**src/rtl/option_router.sv**
```systemverilog
// Routes parser and solver lines into the row/column option FIFOs and tracks their occupancy.
// Define ROUTER_STATS_EN to build the per-FIFO peak occupancy registers (peak_r/peak_c read 0 otherwise).
module option_router #(
  parameter  int LINE_WIDTH = 16,
  parameter  int FIFO_DEPTH = 1024,
  localparam int CNT_W      = $clog2(FIFO_DEPTH + 1)
) (
  input  logic                  clk,
  input  logic                  rst,
  input  logic                  parse_write,
  input  logic [LINE_WIDTH-1:0] parse_line,
  input  logic                  parse_row,
  input  logic                  parsed,
  input  logic                  solve_write_r,
  input  logic                  solve_write_c,
  input  logic [LINE_WIDTH-1:0] solve_line_r,
  input  logic [LINE_WIDTH-1:0] solve_line_c,
  input  logic                  solve_read_r,
  input  logic                  solve_read_c,
  input  logic                  solved,
  input  logic                  fifo_full_r,
  input  logic                  fifo_full_c,
  output logic                  fifo_write_r,
  output logic                  fifo_write_c,
  output logic [LINE_WIDTH-1:0] fifo_in_r,
  output logic [LINE_WIDTH-1:0] fifo_in_c,
  output logic                  fifo_flush,
  output logic [CNT_W-1:0]      count_r,
  output logic [CNT_W-1:0]      count_c,
  output logic [1:0]            state,
  output logic                  overflow,
  output logic                  underflow,
  output logic                  stray,
  output logic [CNT_W-1:0]      peak_r,
  output logic [CNT_W-1:0]      peak_c
);

  typedef enum logic [1:0] {
    RECEIVE = 2'd0,
    SOLVE   = 2'd1,
    FLUSH   = 2'd2
  } state_t;

  state_t state_reg;
  logic   fifo_flush_reg;
  logic   overflow_reg, underflow_reg, stray_reg;

  logic in_receive, in_solve, in_flush, flush_start;
  assign in_receive  = (state_reg == RECEIVE);
  assign in_solve    = (state_reg == SOLVE);
  assign in_flush    = (state_reg == FLUSH);
  assign flush_start = in_solve && solved;

  // Index 0 is the row FIFO, index 1 the column FIFO.
  logic [1:0]            req, full, rd, drop, under;
  logic [LINE_WIDTH-1:0] line_sel [2];

  assign req[0] = (in_receive && parse_write && parse_row)
                | (in_solve && solve_write_r && !solved);
  assign req[1] = (in_receive && parse_write && !parse_row)
                | (in_solve && solve_write_c && !solved);
  assign line_sel[0] = in_receive ? parse_line : solve_line_r;
  assign line_sel[1] = in_receive ? parse_line : solve_line_c;
  assign full = {fifo_full_c, fifo_full_r};
  assign rd   = {solve_read_c, solve_read_r} & {2{!in_flush}};

  logic [CNT_W-1:0]      count_q [2];
  logic [CNT_W-1:0]      peak_q  [2];
  logic [1:0]            wr_q;
  logic [LINE_WIDTH-1:0] din_q   [2];

  for (genvar gi = 0; gi < 2; gi++) begin : g_fifo
    logic [CNT_W-1:0]      count_reg, count_next;
    logic                  accept;
    logic                  wr_reg;
    logic [LINE_WIDTH-1:0] din_reg;

    always_comb begin
      accept     = req[gi] && !full[gi] && (count_reg < CNT_W'(FIFO_DEPTH));
      count_next = count_reg;
      if (accept && !rd[gi])
        count_next = count_reg + 1'b1;
      else if (!accept && rd[gi] && (count_reg != '0))
        count_next = count_reg - 1'b1;
    end

    assign drop[gi]  = req[gi] && !accept;
    assign under[gi] = rd[gi] && (count_reg == '0);

    always_ff @(posedge clk) begin
      if (rst) begin
        count_reg <= '0;
        wr_reg    <= 1'b0;
        din_reg   <= '0;
      end else begin
        wr_reg <= accept;
        if (accept)
          din_reg <= line_sel[gi];
        // Entering FLUSH clears occupancy so the flush cycle already reports empty FIFOs.
        count_reg <= flush_start ? '0 : count_next;
      end
    end

`ifdef ROUTER_STATS_EN
    logic [CNT_W-1:0] peak_reg;
    always_ff @(posedge clk) begin
      if (rst)
        peak_reg <= '0;
      else if (flush_start)
        peak_reg <= '0;
      else if (count_next > peak_reg)
        peak_reg <= count_next;
    end
    assign peak_q[gi] = peak_reg;
`else
    assign peak_q[gi] = '0;
`endif

    assign count_q[gi] = count_reg;
    assign wr_q[gi]    = wr_reg;
    assign din_q[gi]   = din_reg;
  end

  always_ff @(posedge clk) begin
    if (rst) begin
      state_reg      <= RECEIVE;
      fifo_flush_reg <= 1'b0;
    end else begin
      fifo_flush_reg <= 1'b0;
      case (state_reg)
        RECEIVE: if (parsed) state_reg <= SOLVE;
        SOLVE: begin
          if (solved) begin
            state_reg      <= FLUSH;
            fifo_flush_reg <= 1'b1;
          end
        end
        FLUSH:   state_reg <= RECEIVE;
        default: state_reg <= RECEIVE;
      endcase
    end
  end

  always_ff @(posedge clk) begin
    if (rst) begin
      overflow_reg  <= 1'b0;
      underflow_reg <= 1'b0;
      stray_reg     <= 1'b0;
    end else begin
      overflow_reg  <= overflow_reg  | (|drop);
      underflow_reg <= underflow_reg | (|under);
      stray_reg     <= stray_reg
                     | (parse_write && !in_receive)
                     | ((solve_write_r || solve_write_c) && !in_solve);
    end
  end

  assign fifo_write_r = wr_q[0];
  assign fifo_write_c = wr_q[1];
  assign fifo_in_r    = din_q[0];
  assign fifo_in_c    = din_q[1];
  assign fifo_flush   = fifo_flush_reg;
  assign count_r      = count_q[0];
  assign count_c      = count_q[1];
  assign peak_r       = peak_q[0];
  assign peak_c       = peak_q[1];
  assign state        = state_reg;
  assign overflow     = overflow_reg;
  assign underflow    = underflow_reg;
  assign stray        = stray_reg;

endmodule

```
**config.mk**
```make
export PLATFORM = asap7
export DESIGN_NAME = option_router
export DESIGN_NICKNAME = d
export VERILOG_FILES = /design/src/rtl/option_router.sv
export SDC_FILE = /design/constraint.sdc
export NUM_CORES = 1
export LEC_CHECK = 0
export BUFFER_PORTS_ARGS = -buffer_cell BUFx2_ASAP7_75t_R
export CORE_MARGIN = 0.75
export CORE_UTILIZATION = 48
export CORNER = BC
export DETAILED_ROUTE_END_ITERATION = 12
export PLACE_DENSITY = 0.79
export SYNTH_ARGS = -nofsm -noshare
export SYNTH_HDL_FRONTEND = slang
export SYNTH_SLANG_ARGS = --single-unit
```
**constraint.sdc**
```tcl
# times in ps, capacitances in fF
create_clock -name clk -period 280 [get_ports clk]
set_input_delay 56 -clock clk [delete_from_list [all_inputs] [get_ports clk]]
set_output_delay 56 -clock clk [all_outputs]
set_load 1 [all_outputs]
```
After elaboration in Yosys (flattened, before gate mapping)
Index checks and enable logic that the tools add are counted.
- bits in registers: 62
- word-level logic and storage cells: 87
- bits of input ports: 60
- add/subtract/negate cells: 4
- magnitude comparators: 2
- bitwise operators: 8
- multiplexer cells: 10
- reductions and logical operators: 48
- eq/ne operators: 4
- operators by type and width (operator ; number):
    2-to-1 mux 11 bit ; 4
    2-to-1 mux 16 bit ; 2
    logical AND 1 bit ; 24
    adder 11 x 1 -> 11 bit (second input constant) ; 2
    logical NOT 11 bit ; 2
    less-than comparator 11 bit (second input constant) ; 2
    nonzero test 11 bit ; 2
    subtractor 11 x 1 -> 11 bit (second input constant) ; 2
    logical NOT 1 bit ; 11
    OR reduction 2 bit ; 4
    OR 1 bit ; 6
    2-to-1 mux 2 bit ; 2
    inequality test 2 bit (second input constant) ; 2
    one-hot mux 2 bit (2 select lines) ; 1
    nonzero test 2 bit ; 2
    bitwise AND 2 bit ; 1
    == test 2 x 1 -> 1 bit (second input constant) ; 1
    == test 2 bit (second input constant) ; 1
    logical NOT 2 bit ; 1
    AND reduction 2 bit ; 1
    logical OR 1 bit ; 1
    2-to-1 mux 1 bit ; 1
    NOT 1 bit ; 1

Depth between registers and ports, before layout
Gate-level depths: netlist of the first run.
- word-level depth: 11
- gate-level depth with buffers: 13

Worst setup path before layout of the first run
Ideal clock, no wire load.
- kind: input port to flip-flop
- start point: input port solve_write_c
- end point: register g_fifo[1].count_reg[6], in the netlist count_c[6]
- path slack: -3.5 ps
- arrival time: 268.2 ps
- cell stages on the path: 11
- data required time: 264.7 ps
- path buffers: 0
- path through: INVx1 > OR4x1 > AO211x2 > INVx3 > FAx1 > INVx1 > AND4x1 > OR2x2 > AND3x1 > OR3x1 > AND3x1
- cells in the longest elaborated chain, start to end: 9
- elaborated cells between the ends (all ways): 11
- classes of those cells: mux: 1; bitwise: 1; reduce/logical: 9
- ends and longest elaborated chain (item ; line ; RTL):
    start: declaration ; 15 ; input logic solve_write_c,
    logical AND 1 bit * (2 in a row) ; 61 ; | (in_solve && solve_write_c && !solved);
    OR 1 bit * ; 61 ;
    logical AND 1 bit * (2 in a row) ; 79 ; accept = req[gi] && !full[gi] && (count_reg < CNT_W'(FIFO_DEPTH));
    logical NOT 1 bit ; 83 ; else if (!accept && rd[gi] && (count_reg != '0))
    logical AND 1 bit (2 in a row) ; 83 ;
    nonzero test 2 bit (no line) ; - ;
    end signal: assignment ; 100 ; count_reg <= flush_start ? '0 : count_next;
    end: declaration ; 73 ; logic [CNT_W-1:0] count_reg, count_next;
Every way passes the cells marked *; elsewhere a longest branch is shown, timed or not.
A chain may end at the register's enable or synchronous reset.

Worst setup path in the final report of the first run
- start point: register state_reg[1], in the netlist state[1]
- end point: register g_fifo[1].count_reg[6], in the netlist count_c[6]
- cells in the longest elaborated chain, start to end: 10
- elaborated cells between the ends (all ways): 21
- classes of those cells: eq/ne: 2; mux: 1; bitwise: 2; reduce/logical: 16
- ends and longest elaborated chain (item ; line ; RTL):
    start: declaration ; 44 ; state_t state_reg;
    start signal: assignment ; 126 ; state_reg <= RECEIVE;
    start signal: assignment ; 131 ; RECEIVE: if (parsed) state_reg <= SOLVE;
    start signal: assignment ; 134 ; state_reg <= FLUSH;
    == test 2 x 1 -> 1 bit / logical NOT 2 bit (equally long branches) ; 50, 49 ;
    logical AND 1 bit, on equally long branches (2 in a row) ; 61, 60 ;
    OR 1 bit ; 61 ;
    logical AND 1 bit (2 in a row) ; 79 ;
    logical NOT 1 bit ; 83 ;
    logical AND 1 bit (2 in a row) ; 83 ;
    nonzero test 2 bit (no line) ; - ;
Several ways; a longest one is shown, not always the timed one.

==> results.md, run 1 <==
* # diodes at 0
* CP Class: reg2reg
* Hold Vio Cnt, Final at 0
* Grt total ovfl at 0
* Slew @ Worst Pin at 146 ps
* Die ar. at 156 sq um
* Share of cells above drive strength 1 at 47.2%
* Post-DP HPWL at 1.04 mm
* Post-route ant nets at 0
* Bufs and invs on worst path at 2
* Nets at 697
* #FFs+latches synth at 62
* DP Area at 68.8 sq um
* Yosys cell types at 42
* CTS tree: done
* Fin worst setup slack at 13.1 ps
* Launching element type of the critical path: flip-flop
* Relative slew margins at 54.3%
* Initial drt markers at 109
* Syn Inst Count at 503
* Final Cycle Share at 95.3%
* First-pass GRT wire length at 2.17 mm
* Pins over their slew limit at 0
* Vias at 4962
* Worst VDD drop at 10.6 mV
* Post-synth ARST share at 0%
* Most common cell after layout, fill and taps aside: BUFx2
* Die width at 12.5 microns
* Top Ports at 144
* Largest net degree at the start of global routing at 36
* Final core utilization at 59.9%
* Crit-path cells: NAND2x2, OR3x1, AO211x2, INVx3, FAx1, INVx1, OR4x1, AO21x2, AND3x1, OAI21x1, AND3x1
* Initial Utilization at 49.1%
* Ys Warns at 1
* Num CTS Buffers at 9
* Minimum clock period at 267 ps
* Seq/Total Area, Yosys at 31.1%
* I/O Buffers at 121
* RSZ-0062 raised after global routing: false
* Most used cell, CP: AND3x1
* Power Density at 29300 nW/um^2
* Netlist Area Pre-Place at 58.1 sq um
* GP Congestion at 0.520
* Max-cap violations at 0
* Final WL at 1.38 mm
* LEAKAGE at 47.8 nW
* Hold Crit Class: in2reg
* Clock transition at the registers of the reported paths at 16 ps
* All-layer global routing usage at 10.9%
* Row cnt at 40
* Crit-path max FO at 8
* DIE HEIGHT at 12.5 microns
* Top_reg_cell synth: DFFHQNx1
* Finish-stage setup viols at 0
* Clock buffer depth at 2
* Fillers at 630
* Post-Place Worst Slack at 0.0736 ps
* DR DRC count at 0
* Mapped Avg Cell Area at 0.116 sq um
* Peak per-stage delay on the critical path at 59 ps
* Clock latency on the worst-skew pair at 46 ps
* 1st-pass router iterations at 4
* Area of the core at 118 sq um
* Critical path's slowest cell: DFFHQNx2
* Drt via density at 6.89
* FMAX at 3750 MHz
* Final instance area at 70.9 sq um
* CTS sink count at 62
* Commonest non-fill, non-tap cells in the layout: BUFx2, INVx1, DFFHQNx1
* WL/cell at 1.92 microns
* Cell family with most CP delay: simple AND/OR/NAND/NOR gates
* Layout area overhead at 21.9%
* Root Buffer: BUFx4
* Outcome: finished, final reports clean
* Clk_skew at 2.45 ps
* Critical path arrival at 305 ps
* Vias in the first global route at 4657
* Hold buffer count at cts at 0
* Crit path required time at 318 ps
* CP Capture Type: flip-flop
* H-tree depth at 3
==> metrics by stage <==
stage / std cells / hold slack (ps) / TNS [ps] / power [mW]
after floorplan: 524 / 47.3 / -5.71 / 1.57
after global placement: 704 / 46.4 / 0 / 1.76
after detailed placement: 704 / 46.8 / 0 / 1.77
after CTS: 720 / 33.2 / 0 / 2.08
after global routing: 720 / 34.3 / 0 / 2.15
final: 720 / 36.4 / 0 / 2.08
==> layout make-up <==
class	count	area [sq um]	share of cell area, %
Inverter	81	3.69	5.21
Tie cell	22	0.962	1.36
Tap cell	80	2.33	3.29
Multi-Input combinational cell	310	32.4	45.8
Timing Repair Buffer	149	11.3	15.9
Clock buffer	15	2.00	2.82
Clock inverter	1	0.0729	0.103
Sequential cell	62	18.1	25.6
==> worst min-delay path, stage by stage <==
cell and delay [ps]:
BUFx2 11, INVx1 6, AOI21x1 7, AND3x1 12
==> routing by layer <==
metal	vias to the layer above	track usage [%]	wire, microns
M1	1927	-	-
M2	2570	24.7	501
M5	0	3.58	52
M6	0	0	0
M7	-	0	0
M3	389	21.5	642
M4	76	3.38	183
==> kinds of logic (layout without fill, tap and decap cells) <==
family / count (synthesis) / in the layout / synth area share (%)
other: 1 / 22 / 0.0753
buffers and inverters: 130 / 246 / 13.0
XOR/XNOR: 15 / 15 / 4.34
AND/OR/NAND/NOR: 163 / 163 / 26.6
AO/OA/AOI/OAI: 130 / 130 / 24.2
flip-flops: 62 / 62 / 31.1
adder cells (fa/ha/maj): 2 / 2 / 0.702
==> where the power goes <==
group	total [mW]	switching, mW	internal (mW)	leakage [nW]
sequential	0.572	0.0958	0.476	10.2
clock	0.308	0.125	0.183	1.73
combinational	1.20	0.543	0.655	35.9
total	2.08	0.764	1.31	47.8
==> what timing repair did <==
action / CTS / global route
resized for setup: 0 / 2
setup buffers: 0 / 0
hold endpoints to repair: 0 / 0
endpoints found under the setup margin: 0 / 2
==> Yosys cell counts, drive strengths merged, types with 2 or more instances <==
cell | count | area [sq um]
AND2 | 22 | 1.98
AND3 | 30 | 2.62
AND4 | 14 | 1.44
AND5 | 4 | 0.467
AO21 | 55 | 4.84
AO22 | 2 | 0.262
AO31 | 2 | 0.467
AOI21 | 8 | 0.933
BUF | 49 | 3.88
DFFHQN | 62 | 18.1
FA | 2 | 0.408
INV | 81 | 3.69
NAND2 | 12 | 1.17
NAND3 | 3 | 0.481
NOR2 | 4 | 0.350
OA21 | 14 | 1.43
OA211 | 36 | 4.20
OAI21 | 6 | 0.700
OR2 | 41 | 3.59
OR3 | 8 | 0.700
OR4 | 18 | 1.84
OR5 | 7 | 0.816
XNOR2 | 15 | 2.52
==> worst paths after layout <==
check,cells past startpoint,slack (ps),endpoint,from
max,11,13,count_c[6],state[1]
min,4,36,state[0],parsed
max reg2reg,11,13,count_c[6],state[1]
min reg2reg,2,47,stray,stray
Note: power is estimated with default switching activity, not from simulation.
==> inputs of run 2 (changes only) <==
- CELL_PAD_IN_SITES_DETAIL_PLACEMENT: default -> 1
- CELL_PAD_IN_SITES_GLOBAL_PLACEMENT: default -> 1
- CORE_UTILIZATION: 48 -> 36
- PLACE_DENSITY: 0.79 -> default
- PLACE_DENSITY_LB_ADDON: default -> 0.1
==> results.md, run 2 (synthesis gave the netlist of run 1 again) <==
* Non-filler cells, final at 732
* Hold Vio Cnt, Final at 0
* Most used cell, CP: AO31x2
* Clock transition at the registers of the reported paths at 18 ps
* Final Cycle Share at 95.3%
* Most common cell after layout, fill and taps aside: BUFx2
* Die ar. at 202 sq um
* Worst hold path stage count at 4
* Crit-path max FO at 7
* PostCTS Resize Cnt at 0
* Final WL at 1.57 mm
* Relative slew margins at 72.7%
* DP Area at 69.2 sq um
* Nets at 697
* CP Class: reg2reg
* GP Congestion at 0.575
* Area of the core at 158 sq um
* First-pass GRT wire length at 2.40 mm
* Top Ports at 144
* Crit path required time at 321 ps
* Reg power frac at 26.8%
* Power Density at 29600 nW/um^2
* Clock share of power at 16.2%
* Peak per-stage delay on the critical path at 45 ps
* M4 wire length at 160 microns
* All-layer global routing usage at 9.64%
* Root Buffer: BUFx4
* Layout area overhead at 23.5%
* Final total power at 2.12 mW
* Vias in the first global route at 4938
* CP Capture Type: flip-flop
* Cell count after placement at 716
* Fin worst setup slack at 13.1 ps
* DIE HEIGHT at 14.2 microns
* Launching element type of the critical path: flip-flop
* Max-cap violations at 0
* Initial Utilization at 36.9%
* I/O Buffers at 121
* Crit-path cells: BUFx6f, AND3x1, AO31x2, NAND2x2, INVx5, FAx1, NAND2x1, AO31x2, OA21x2, OR4x1, AND5x1, AO21x2
* Sw Pwr at 806 uW
* CTS tree: done
* Clock buffer depth at 2
* Post-route ant nets at 0
* Crit Reg-Reg Startpoint: state[0]
* Switching Share at 38.0%
* Hold Path Origin: parsed
* LEAKAGE at 48.1 nW
* DR DRC count at 0
* Post-DP HPWL at 1.21 mm
* Finish-stage setup viols at 0
* FMAX at 3750 MHz
* Post-Place Worst Slack at 2.45 ps
* WL/cell at 2.15 microns
* Die width at 14.2 microns
* Worst VDD drop at 5.07 mV
* M2 WL at 631 microns
* Minimum clock period at 267 ps
* Drt via density at 6.64
* Logic gate share of total power at 56.9%
* Hold_ws at 31.9 ps
* Slew @ Worst Pin at 87.4 ps
* Critical path arrival at 308 ps
* Fillers at 1129
* Internal at 1.32 mW
* 1st-pass router iterations at 4
* Critical path's slowest cell: DFFHQNx1
* Commonest non-fill, non-tap cells in the layout: BUFx2, INVx1, DFFHQNx1
* R2R Path End: count_r[10]
* H-tree depth at 3
* Clk_skew at 2.93 ps
* FF-to-FF setup slack at 13 ps
* Post-CTS Setup Bufs at 0
* R2R cell count at 12
* CTS sink count at 62
* Hold Path End: state[0]
* Largest net degree at the start of global routing at 33
* Hold buffer count at cts at 0
* Pins over their slew limit at 0
* Clock latency on the worst-skew pair at 48 ps
* # diodes at 0
* Initial drt markers at 153
* Wire length on M3 at 709 microns
* Grt total ovfl at 0
* Hold Crit Class: in2reg
* Row cnt at 46
* Vias at 4861
* Outcome: finished, final reports clean
* Final instance area at 71.7 sq um
* RSZ-0062 raised after global routing: false
* Num CTS Buffers at 9
* Share of cells above drive strength 1 at 46.9%
run 2: how the worst max path moves through the flow:
stage	startpoint	endpoint	cells past startpoint
2_1_floorplan	state[1]	count_c[6]	11
3_3_place_gp	parse_row	count_r[10]	12
3_5_place_dp	solve_write_c	count_c[6]	12
4_1_cts	state[0]	count_r[10]	12
5_1_grt	state[0]	count_r[10]	12
6_report	state[0]	count_r[10]	12
run 2: layer usage:
layer / share of wire [%] / vias up / track usage, %
M7: 0 / - / 0
M6: 0 / 0 / 0
M5: 4.5 / 0 / 3.68
M4: 10 / 76 / 3.04
M3: 45 / 274 / 18.6
M2: 40 / 2587 / 21.7
M1: - / 1924 / -
run 2: layout make-up:
class / count / area [sq um] / share of cell area, %
clock buffer: 11 / 1.79 / 2.50
clock inverter: 5 / 0.729 / 1.02
inverter: 81 / 3.69 / 5.14
multi-input combinational: 310 / 32.4 / 45.2
sequential: 62 / 18.1 / 25.2
tap: 92 / 2.68 / 3.74
tie: 22 / 0.962 / 1.34
timing repair buffer: 149 / 11.4 / 15.9
run 2: critical path: cells and delay by family (launching register included):
kind / cells / cell delay (ps)
DFF: 1 / 45
AOI/OAI and AO/OA: 4 / 71
buffers and inverters: 2 / 26
adders and majority gates: 1 / 23
and+or+nand+nor: 5 / 93
run 2: per-stage QoR:
step	util, %	setup TNS (ps)
CTS	45.5	0
finish	45.5	0
detailed placement	43.9	0
global placement	43.9	0
global route	45.5	0
floorplan	-	-5.71
run 2: power by group through the flow:
stage               logic, mW  registers, mW  clock network [mW]
floorplan                1.00          0.565                   0
global placement         1.20          0.583                   0
detailed placement       1.21          0.582                   0
CTS                      1.21          0.569               0.350
global route             1.27          0.576               0.359
finish                   1.21          0.569               0.345
==> inputs of run 3 (changes only) <==
- SETUP_SLACK_MARGIN: default -> 50.0
==> results.md, run 3 (synthesis gave the netlist of run 1 again) <==
* Critical path arrival at 305 ps
* Most common cell after layout, fill and taps aside: BUFx2
* Nets at 716
* Peak per-stage delay on the critical path at 58 ps
* Crit-path max FO at 7
* Power Density at 30200 nW/um^2
* Row cnt at 46
* Minimum clock period at 263 ps
* Sw Pwr at 822 uW
* Critical Path Stages at 12
* H-tree depth at 3
* Internal at 1.43 mW
* Post-route ant nets at 0
* Vias at 4990
* Crit path required time at 321 ps
* Vias in the first global route at 4815
* Die ar. at 202 sq um
* M3 Use GR at 18.6%
* All-layer global routing usage at 9.72%
* M2 WL at 663 microns
* Num CTS Buffers at 9
* M2 Track Usage GR at 22.7%
* Launching element type of the critical path: flip-flop
* Drt via density at 6.64
* Crit-path cells: AND3x1, AO31x2, NAND2x2, INVx5, FAx1, INVx1, AND2x2, OA21x2, OR4x1, BUFx3, OAI21x1, AO21x2
* WL/cell at 2.16 microns
* Register area at 18.2 sq um
* Clk_skew at 3.29 ps
* Slew @ Worst Pin at 146 ps
* M4 usage at 2.80%
* Layout area overhead at 27.9%
* Clock buffer depth at 2
* DIE HEIGHT at 14.2 microns
* Root Buffer: BUFx4
* CTS tree: done
* Top Ports at 144
* Worst VDD drop at 7.23 mV
* Hold Vio Cnt, Final at 0
* Wire length on M3 at 728 microns
* Clock latency on the worst-skew pair at 49 ps
* Initial drt markers at 100
* M4 wire length at 170 microns
* Clock transition at the registers of the reported paths at 20 ps
* Share of cells above drive strength 1 at 50.2%
* Fin worst setup slack at 16.7 ps
* Finish-stage setup viols at 0
* R2R cell count at 12
* Grt total ovfl at 0
* Largest net degree at the start of global routing at 36
* Non-filler cells, final at 751
* Max-cap violations at 0
* Cell count after placement at 716
* Switching Share at 36.6%
* Cell family with most CP delay: simple AND/OR/NAND/NOR gates
* Setup TNS at 0 ps
* # diodes at 0
* Pins over their slew limit at 0
* Critical path's slowest cell: DFFHQNx2
* DR DRC count at 0
* Initial Utilization at 36.9%
* Logic gate share of total power at 57.1%
* Hold_ws at 33.9 ps
* CTS sink count at 62
* FMAX at 3800 MHz
* LEAKAGE at 51.0 nW
* 1st-pass router iterations at 4
* Post-DP HPWL at 1.22 mm
* GRT busiest layer: M2
* Multi-input logic area at 32.6 sq um
* Final core utilization at 47.2%
* CP Capture Type: flip-flop
* GP Congestion at 0.545
* Hold buffer count at cts at 0
* Final Cycle Share at 94.0%
* Final WL at 1.62 mm
* Relative slew margins at 54.5%
* Outcome: finished, final reports clean
* Post-Place Worst Slack at 1.11 ps
* Area of the core at 158 sq um
* RSZ-0062 raised after global routing: true
* Clock share of power at 17.2%
* CP Class: reg2reg
* Die width at 14.2 microns
* First-pass GRT wire length at 2.43 mm
* I/O Buffers at 121
* Reg power frac at 25.6%
* Worst hold path stage count at 3
* Bufs and invs on worst path at 3
* Fillers at 1145
* Hold Crit Class: in2reg
* Commonest non-fill, non-tap cells in the layout: BUFx2, INVx1, DFFHQNx1
[run 3: changes by cell type in the layout (fill, tap and decap cells not counted), sizes merged]
cell and delta:
INV -2, BUF +20, CKINVDC +1
[run 3: power groups by stage]
stage               Combinational, mW  Sequential (mW)  Clock [mW]
global route                     1.34            0.583       0.403
finish                           1.28            0.576       0.388
floorplan                        1.00            0.565           0
CTS                              1.23            0.571       0.392
detailed placement               1.20            0.584           0
global placement                 1.20            0.584           0
[run 3: area by class of cell]
class | instances | share of cell area, %
multi-input combinational | 310 | 43.8
clock buffer | 12 | 3.00
inverter | 81 | 4.96
tie | 22 | 1.29
sequential | 62 | 24.5
tap | 92 | 3.61
timing repair buffer | 168 | 17.8
clock inverter | 4 | 1.12
[run 3: final timing paths]
path              startpoint     endpoint  slack [ps]
setup reg to reg    state[0]  count_r[10]          17
hold reg to reg        stray        stray          47
hold / removal           rst  count_c[10]          34
setup / recovery    state[0]  count_r[10]          17
[run 3: worst register-to-register path, stage delays in order (launching register included)]
cell and delay (ps):
DFFHQNx2 58, AND3x1 22, AO31x2 18, NAND2x2 13, INVx5 6, FAx1 26
INVx1 15, AND2x2 19, OA21x2 19, OR4x1 26, BUFx3 15, OAI21x1 5
AO21x2 15
[run 3: timing repair]
action,CTS,global route
cloned,0,0
setup buffers,8,11
gates resized for setup,2,15
pin swaps,10,19
endpoints found under the hold margin,0,0
endpoints found under the setup margin,33,34
[run 3: metrics by stage]
stage	instance area [sq um]	total power, mW
after detailed placement	69.1	1.79
after floorplan	59.0	1.57
after global routing	74.4	2.33
after global placement	69.1	1.78
after CTS	72.9	2.19
final	74.4	2.25
[run 3: layer usage]
metal / part of all wire (%) / vias to the layer above
M1: - / 1960
M2: 41 / 2707
M3: 45 / 257
M4: 10 / 66
M5: 3.8 / 0
M6: 0 / 0
M7: 0 / -
